[src/rtl/fp16_multiply.sv]
// rtl/fp16_multiply.sv - three-cycle binary16 multiplier with RNE rounding and flush-to-zero
module fp16_multiply (
  input  logic        clk,
  input  logic        rst,
  input  logic [15:0] in_A,
  input  logic [15:0] in_B,
  input  logic        in_En,
  output logic [15:0] out_Out,
  output logic        out_Ready
);

  typedef enum logic [1:0] {
    IDLE = 2'd0,
    MULT = 2'd1,
    NORM = 2'd2
  } state_t;

  state_t state_q;
  state_t state_d;
  logic   load_ops;

  // Latched operands
  logic [15:0] a_q;
  logic [15:0] b_q;

  // MULT-stage results
  logic               sign_q;
  logic signed [7:0]  exp_q;
  logic [21:0]        prod_q;
  logic               nan_q;
  logic               inf_q;
  logic               zero_q;

  // Operand decode from the latched operands
  logic [4:0]  exp_a;
  logic [4:0]  exp_b;
  logic [9:0]  frac_a;
  logic [9:0]  frac_b;
  logic        is_nan_a;
  logic        is_nan_b;
  logic        is_inf_a;
  logic        is_inf_b;
  logic        is_zero_a;
  logic        is_zero_b;
  logic [21:0] prod_c;
  logic signed [7:0] exp_sum_c;

  // NORM-stage combinational result
  logic [9:0]        frac_n;
  logic              guard;
  logic              sticky;
  logic              round_up;
  logic [10:0]       frac_rnd;
  logic signed [7:0] exp_n;
  logic signed [7:0] exp_r;
  logic [15:0]       result;

  // Next-state and operand-load decode
  always_comb begin
    state_d  = state_q;
    load_ops = 1'b0;
    case (state_q)
      IDLE: begin
        if (in_En) begin
          load_ops = 1'b1;
          state_d  = MULT;
        end
      end
      MULT:    state_d = NORM;
      NORM:    state_d = IDLE;
      default: state_d = IDLE;
    endcase
  end

  // State register; reset aborts any operation in flight
  always_ff @(posedge clk) begin
    if (rst) begin
      state_q <= IDLE;
    end else begin
      state_q <= state_d;
    end
  end

  // Unpack operands; subnormals are classified as zero so they flush
  always_comb begin
    exp_a     = a_q[14:10];
    exp_b     = b_q[14:10];
    frac_a    = a_q[9:0];
    frac_b    = b_q[9:0];
    is_nan_a  = (exp_a == 5'h1F) && (frac_a != 10'd0);
    is_nan_b  = (exp_b == 5'h1F) && (frac_b != 10'd0);
    is_inf_a  = (exp_a == 5'h1F) && (frac_a == 10'd0);
    is_inf_b  = (exp_b == 5'h1F) && (frac_b == 10'd0);
    is_zero_a = (exp_a == 5'h00);
    is_zero_b = (exp_b == 5'h00);
    prod_c    = {11'd0, 1'b1, frac_a} * {11'd0, 1'b1, frac_b};
    exp_sum_c = $signed({3'b000, exp_a}) + $signed({3'b000, exp_b}) - 8'sd15;
  end

  // Operand latch and MULT-stage registers
  always_ff @(posedge clk) begin
    if (rst) begin
      a_q    <= 16'h0000;
      b_q    <= 16'h0000;
      sign_q <= 1'b0;
      exp_q  <= 8'sd0;
      prod_q <= 22'd0;
      nan_q  <= 1'b0;
      inf_q  <= 1'b0;
      zero_q <= 1'b0;
    end else begin
      if (load_ops) begin
        a_q <= in_A;
        b_q <= in_B;
      end
      if (state_q == MULT) begin
        sign_q <= a_q[15] ^ b_q[15];
        exp_q  <= exp_sum_c;
        prod_q <= prod_c;
        nan_q  <= is_nan_a || is_nan_b || (is_inf_a && is_zero_b) || (is_inf_b && is_zero_a);
        inf_q  <= is_inf_a || is_inf_b;
        zero_q <= is_zero_a || is_zero_b;
      end
    end
  end

  // Normalise, round to nearest even, then apply range and special-case overrides
  always_comb begin
    if (prod_q[21]) begin
      frac_n = prod_q[20:11];
      guard  = prod_q[10];
      sticky = |prod_q[9:0];
      exp_n  = exp_q + 8'sd1;
    end else begin
      frac_n = prod_q[19:10];
      guard  = prod_q[9];
      sticky = |prod_q[8:0];
      exp_n  = exp_q;
    end
    round_up = guard && (sticky || frac_n[0]);
    // A carry out means the significand became 10.0, so fraction wraps to zero
    frac_rnd = {1'b0, frac_n} + {10'd0, round_up};
    exp_r    = frac_rnd[10] ? (exp_n + 8'sd1) : exp_n;

    if (nan_q) begin
      result = 16'h7E00;
    end else if (inf_q) begin
      result = {sign_q, 5'h1F, 10'd0};
    end else if (zero_q) begin
      result = {sign_q, 15'd0};
    end else if (exp_r >= 8'sd31) begin
      result = {sign_q, 5'h1F, 10'd0};
    end else if (exp_r <= 8'sd0) begin
      result = {sign_q, 15'd0};
    end else begin
      result = {sign_q, exp_r[4:0], frac_rnd[9:0]};
    end
  end

  // Output register: updated only on the NORM edge, Ready pulses for that one cycle
  always_ff @(posedge clk) begin
    if (rst) begin
      out_Out   <= 16'h0000;
      out_Ready <= 1'b0;
    end else begin
      out_Ready <= (state_q == NORM);
      if (state_q == NORM) begin
        out_Out <= result;
      end
    end
  end

endmodule

[config.mk]
export PLATFORM = asap7
export DESIGN_NAME = fp16_multiply
export DESIGN_NICKNAME = d
export VERILOG_FILES = /design/src/rtl/fp16_multiply.sv
export SDC_FILE = /design/constraint.sdc
export NUM_CORES = 1
export LEC_CHECK = 0
export BUFFER_PORTS_ARGS = -buffer_cell BUFx2_ASAP7_75t_R
export CORE_MARGIN = 1.2
export CORE_UTILIZATION = 35
export CORNER = BC
export CTS_CLUSTER_SIZE = 10
export DETAILED_ROUTE_END_ITERATION = 10
export PLACE_DENSITY_LB_ADDON = 0.3
export SLEW_MARGIN = 15
export SYNTH_ARGS = -nofsm -noshare
export SYNTH_HDL_FRONTEND = slang
export SYNTH_SLANG_ARGS = --single-unit
[constraint.sdc]
# times in ps, capacitances in fF
create_clock -name clk -period 730 [get_ports clk]
set_clock_uncertainty 15 [all_clocks]
set_input_delay 73 -clock clk [delete_from_list [all_inputs] [get_ports clk]]
set_output_delay 73 -clock clk [all_outputs]
set_load 3 [all_outputs]
After elaboration in Yosys (flattened, before gate mapping). Index checks and enable logic that the tools add are counted.

Add/subtract/negate cells: 5. Multiply operators: 1. $lt $le $gt $ge: 2. Eq/ne operators: 5. Muxes and demuxes: 14. Bitwise gates (word level): 1. Reductions and logical operators: 22.

Operators with widths (count): 15-bit 2-to-1 mux (4); 11-bit by 11-bit multiplier with 22-bit output (1); 10-bit logical NOT (2); 10-bit nonzero test (2); 8-bit by 2-bit adder with 8-bit output, second input constant (2); 16-bit 2-to-1 mux (1); 8-bit 2-to-1 mux (2); 10-bit by 1-bit adder with 11-bit output (1); 5-bit == test, second input constant (2); 5-bit logical NOT (2); 10-bit 2-to-1 mux (1); 10-bit OR reduction (1); 9-bit OR reduction (1); 8-bit by 6-bit greater-or-equal comparator with 1-bit output, second input constant (1); 8-bit by 1-bit less-or-equal comparator with 1-bit output, second input constant (1); 1-bit logical AND (7); 6-bit by 4-bit subtractor with 7-bit output, second input constant (1); 5-bit by 5-bit adder with 6-bit output (1); 1-bit logical OR (6); 1-bit 2-to-1 mux (4); 2-bit case mux with 2 select lines (1); 2-bit by 1-bit == test with 1-bit output, second input constant (1); 2-bit == test, second input constant (1); 2-bit logical NOT (1); 3 further kinds (3).

Bits in registers: 85. Input port bits: 35. Output and inout bits: 17. Logic and storage cells: 61.

Longest topological paths before layout.
Depth in word-level cells: 12. Depth in mapped cells: 24. Gate-level depth less buffers: 22.

Worst setup path before layout. OpenSTA, ideal clock, no wires.

Path type: flip-flop to flip-flop. Start: reg b_q[9]. End: reg prod_q[19]. Library setup time: 10.1 ps. Data arrival time: 594.2 ps. Required time: 704.9 ps. Slack: 110.7 ps. Stages on the path, launching flop included: 21. Path buffers: 4. Period minus slack after synthesis: 619.3 ps. Cells stage by stage: DFFHQNx1 > BUFx2 > BUFx2 > BUFx2 > OR2x2 > FAx1 > FAx1 > INVx1 > FAx1 > FAx1 > FAx1 > BUFx2 > OAI22x1 > AO32x1 > AO21x1 > AO211x2 > AO21x1 > AO31x2 > AO33x2 > XNOR2x2 > OA211x2.

Word-level cells in the longest chain between the ends: 1.

Ends and longest elaborated chain: start, declared (RTL line 24) `logic [15:0] b_q;`; start signal, assigned (RTL line 114) `b_q <= in_B;`; 11-bit by 11-bit multiplier with 22-bit output (RTL line 96) `prod_c = {11'd0, 1'b1, frac_a} * {11'd0, 1'b1, frac_b};`; end signal, assigned (RTL line 119) `prod_q <= prod_c;`; end, declared (RTL line 29) `logic [21:0] prod_q;`.

No other way between the ends. A chain may end at the register's enable or synchronous reset.

Worst setup path after layout.
Start: reg b_q[4]. End: reg prod_q[19].

Same word-level chain as after synthesis.

==> metrics.txt <==
# TYPE chip_impl_metric gauge
chip_impl_info{name="tritoncts",value="done"} 1
chip_impl_info{name="timing.hold.worst.class",value="reg -> reg"} 1
chip_impl_metric{name="place.detailed.hpwl",unit="um"} 1758
chip_impl_metric{name="finalMaxSlewViolations",unit=""} 0
chip_impl_info{name="start_kind",value="register"} 1
chip_impl_metric{name="arrival_time_of_the_worst_setup_path",unit="ps"} 679
chip_impl_metric{name="initial_utilization",unit=""} 0.3578
chip_impl_metric{name="postRouteAntennaNets",unit=""} 0
chip_impl_metric{name="wl_m3",unit="um"} 1060
chip_impl_metric{name="finalNonFillerCells",unit=""} 1156
chip_impl_metric{name="vdd_ir_drop_max",unit="uV"} 1405
chip_impl_metric{name="total_leakage_power",unit="nW"} 85.93
chip_impl_metric{name="number_of_warnings_reported_in_the_yosys_synthesis_log",unit=""} 1
chip_impl_info{name="grt_setup_unrepaired",value="no"} 1
chip_impl_metric{name="syn2layout_area_growth",unit="%"} 4.205
chip_impl_metric{name="maxCapViolations",unit=""} 0
chip_impl_metric{name="numClockSinks",unit=""} 84
chip_impl_metric{name="placement.io_buffers",unit=""} 51
chip_impl_metric{name="postLayoutSetupSlackWorst",unit="ps"} 77.71
chip_impl_metric{name="achievable-frequency",unit="MHz"} 1533
chip_impl_metric{name="ys_ff_latch",unit=""} 84
chip_impl_metric{name="dieArea",unit="sq um"} 445.2
chip_impl_metric{name="wire_per_inst",unit="um"} 1.926
chip_impl_metric{name="dp.cells",unit=""} 1140
chip_impl_metric{name="die_y",unit="um"} 21.10
chip_impl_metric{name="cts_buffers",unit=""} 9
chip_impl_metric{name="cts.htree.levels",unit=""} 3
chip_impl_metric{name="boundaryPins",unit=""} 52
chip_impl_metric{name="gr-total-overflow",unit=""} 0
chip_impl_info{name="cts_root_buffer",value="BUFx4_ASAP7_75t_R"} 1
chip_impl_metric{name="critical_path_required",unit="ps"} 757
chip_impl_metric{name="slew-limit-headroom",unit=""} 0.2017
chip_impl_metric{name="synthesis.area_per_instance",unit="sq um"} 0.1205
chip_impl_metric{name="hold_violation_total_from_the_final_report",unit=""} 0
chip_impl_metric{name="drc",unit=""} 0
chip_impl_metric{name="placement_rows",unit=""} 68
chip_impl_metric{name="final_area",unit="sq um"} 127.5
chip_impl_metric{name="nets",unit=""} 1130
chip_impl_metric{name="syn_area",unit="sq um"} 122.4
chip_impl_metric{name="m2_length",unit="um"} 996
chip_impl_metric{name="cts.repair_timing.setup_buffer_count",unit=""} 0
chip_impl_metric{name="grt_start_max_net_pins",unit=""} 66
chip_impl_metric{name="powerDensity",unit="nW/um^2"} 5401
chip_impl_metric{name="clock_transition_at_the_register_clock_pins_on_the_worst_setup_and_hold_paths_after_cts",unit="ps"} 21
chip_impl_info{name="layout.cells.most_common",value="INVx1_ASAP7_75t_R"} 1
chip_impl_metric{name="layout-drive-gt1-share",unit=""} 0.3569
chip_impl_metric{name="m4RoutedLength",unit="um"} 131
chip_impl_metric{name="synthesis.instances",unit=""} 1016
chip_impl_metric{name="via_per_inst",unit=""} 6.937
chip_impl_metric{name="totalWireLength",unit="um"} 2226
chip_impl_metric{name="core_region_area",unit="sq um"} 342.0
chip_impl_metric{name="drt_pre_antenna_iters",unit=""} 4
chip_impl_metric{name="gpl.final_weighted_congestion",unit=""} 0.5585
chip_impl_metric{name="crit_fanout",unit=""} 14
chip_impl_metric{name="post-route-period-util",unit=""} 0.8935
chip_impl_metric{name="utilization",unit=""} 0.3728
chip_impl_info{name="commonest_cells_after_routing_fill_and_taps_aside",value="INVx1_ASAP7_75t_R, NOR2x1_ASAP7_75t_R, DFFHQNx1_ASAP7_75t_R, FAx1_ASAP7_75t_R, OA211x2_ASAP7_75t_R"} 1
chip_impl_metric{name="antenna_cells",unit=""} 0
chip_impl_metric{name="place_area",unit="sq um"} 125.5
chip_impl_metric{name="grt_first_pass_wirelength",unit="um"} 3687
chip_impl_metric{name="synth-seq-area-share",unit=""} 0.2001
chip_impl_metric{name="synth.distinct_cells",unit=""} 41
chip_impl_info{name="run_status",value="completed"} 1
chip_impl_metric{name="chipWidth",unit="um"} 21.10
chip_impl_metric{name="clockBufferDepth",unit=""} 2
chip_impl_metric{name="via_count",unit=""} 8019
chip_impl_metric{name="period_minus_slack",unit="ps"} 652.3
chip_impl_metric{name="final.setup.tns",unit="ps"} 0
chip_impl_metric{name="timing_worst_slew_pin_value",unit="ps"} 255.4
chip_impl_metric{name="via_count_of_the_first_global_routing_pass",unit=""} 7503
chip_impl_metric{name="post-place-ws",unit="ps"} 71.57
chip_impl_info{name="worst-setup-path-type",value="reg -> reg"} 1
chip_impl_metric{name="cts-resized-gates",unit=""} 0
chip_impl_metric{name="clock_latency",unit="ps"} 52
chip_impl_metric{name="fillers",unit=""} 1716
chip_impl_metric{name="cts_hold_buf",unit=""} 0
chip_impl_metric{name="globalRouteTotalUtil",unit=""} 0.06125
chip_impl_metric{name="syn_nets",unit=""} 1131
chip_impl_info{name="end_kind",value="register"} 1
chip_impl_metric{name="finalSetupViolations",unit=""} 0
chip_impl_metric{name="drt_iter0_drc",unit=""} 201
flip-flops by register name (all words and copies together), names as in the netlist:
register / count
exp_q: 7
out_Out: 16
sign_q: 1
inf_q: 1
a_q: 16
out_Ready: 1
state_q: 2
prod_q: 22
nan_q: 1
zero_q: 1
b_q: 16
layout make-up:
cell class	instances	area [sq um]	share of cell area
clock buffer	13	1.779	0.01395
clock inverter	3	0.2916	0.002287
inverter	157	6.867	0.05385
multi-input combinational	701	85.45	0.6701
sequential	84	24.49	0.1921
tap	136	3.966	0.03110
timing repair buffer	62	4.680	0.03670
synth_stat cells:
library cell / count / area (sq um)
INVx1_ASAP7_75t_R: 157 / 6.867
NOR2x1_ASAP7_75t_R: 90 / 7.873
DFFHQNx1_ASAP7_75t_R: 84 / 24.49
FAx1_ASAP7_75t_R: 80 / 16.33
OA211x2_ASAP7_75t_R: 72 / 8.398
BUFx2_ASAP7_75t_R: 69 / 5.030
NAND2x1_ASAP7_75t_R: 66 / 5.774
XNOR2x2_ASAP7_75t_R: 53 / 8.500
OR2x2_ASAP7_75t_R: 49 / 4.287
AO21x1_ASAP7_75t_R: 42 / 3.674
AND2x2_ASAP7_75t_R: 36 / 3.149
XOR2x2_ASAP7_75t_R: 36 / 5.774
OR3x1_ASAP7_75t_R: 26 / 2.274
OA21x2_ASAP7_75t_R: 17 / 1.735
AND3x1_ASAP7_75t_R: 16 / 1.400
OR4x1_ASAP7_75t_R: 14 / 1.429
OAI22x1_ASAP7_75t_R: 12 / 1.750
AND4x1_ASAP7_75t_R: 11 / 1.123
MAJx2_ASAP7_75t_R: 11 / 1.443
OAI21x1_ASAP7_75t_R: 9 / 1.050
AOI21x1_ASAP7_75t_R: 7 / 0.8165
AOI221x1_ASAP7_75t_R: 6 / 1.225
OR5x1_ASAP7_75t_R: 6 / 0.6998
AND5x1_ASAP7_75t_R: 5 / 0.5832
AOI211x1_ASAP7_75t_R: 5 / 0.8748
AO221x1_ASAP7_75t_R: 4 / 0.5832
AO32x1_ASAP7_75t_R: 4 / 0.4666
NOR3x1_ASAP7_75t_R: 4 / 0.6415
AO31x2_ASAP7_75t_R: 3 / 0.6998
AOI22x1_ASAP7_75t_R: 3 / 0.4374
BUFx3_ASAP7_75t_R: 3 / 0.2624
NAND3x1_ASAP7_75t_R: 3 / 0.4811
AO211x2_ASAP7_75t_R: 2 / 0.4666
AO22x1_ASAP7_75t_R: 2 / 0.2624
BUFx6f_ASAP7_75t_R: 2 / 0.2916
OA22x2_ASAP7_75t_R: 2 / 0.2916
AO222x2_ASAP7_75t_R: 1 / 0.1750
AO33x2_ASAP7_75t_R: 1 / 0.1458
OA221x2_ASAP7_75t_R: 1 / 0.2333
OA31x2_ASAP7_75t_R: 1 / 0.2187
XNOR2x1_ASAP7_75t_R: 1 / 0.1750
power breakdown:
| group | internal (W) | switching, W |
|---|---|---|
| clock | 0.0000649 | 0.0000662 |
| combinational | 0.000174 | 0.000166 |
| sequential | 0.000189 | 0.0000278 |
worst paths after layout:
kind	from	endpoint	slack, ps	cells after the start
worst max-delay path	b_q[4]	prod_q[19]	78	17
worst min-delay path	out_Out[8]	out_Out[8]	21	1
worst min register to register	out_Out[8]	out_Out[8]	21	1
worst max register to register	b_q[4]	prod_q[19]	78	17
stage by stage:
stage | total power, W | hold slack [ps]
after CTS | 0.0006937 | 20.36
after detailed placement | 0.0005659 | 20.53
after global routing | 0.0007145 | 19.47
after global placement | 0.0005647 | 20.62
final | 0.0006888 | 20.53
after floorplan | 0.0005432 | 19.41
worst max-delay path, stage by stage, from the launching register on:
cell and delay (ps):
DFFHQNx1_ASAP7_75t_R 80, NOR2x1_ASAP7_75t_R 28, FAx1_ASAP7_75t_R 37, INVx1_ASAP7_75t_R 13, FAx1_ASAP7_75t_R 38, INVx1_ASAP7_75t_R 12
FAx1_ASAP7_75t_R 55, FAx1_ASAP7_75t_R 61, FAx1_ASAP7_75t_R 107, AOI22x1_ASAP7_75t_R 26, AND2x2_ASAP7_75t_R 20, AO21x1_ASAP7_75t_R 21
AO211x2_ASAP7_75t_R 25, AO21x1_ASAP7_75t_R 20, AO31x2_ASAP7_75t_R 17, AO33x2_ASAP7_75t_R 23, XNOR2x2_ASAP7_75t_R 21, OA211x2_ASAP7_75t_R 18
per-layer routing:
metal  up-vias  GRT usage  share of wire
M1        3138          -              -
M2        4548     0.1540           0.45
M3         298     0.1168           0.48
M4          35    0.01472          0.059
M5           0    0.01253          0.017
M6           0          0              0
M7           -          0              0
logic make-up (layout without fill, tap and decap cells):
| group | Yosys count | in the layout | synth area share |
|---|---|---|---|
| xor+xnor | 90 | 90 | 0.1181 |
| fa+ha+maj | 91 | 91 | 0.1452 |
| buf+inv | 231 | 235 | 0.1017 |
| flops | 84 | 84 | 0.2001 |
| compound gates | 194 | 194 | 0.1920 |
| simple gates | 326 | 326 | 0.2428 |
No activity file was read; power rests on OpenSTA's default activity.
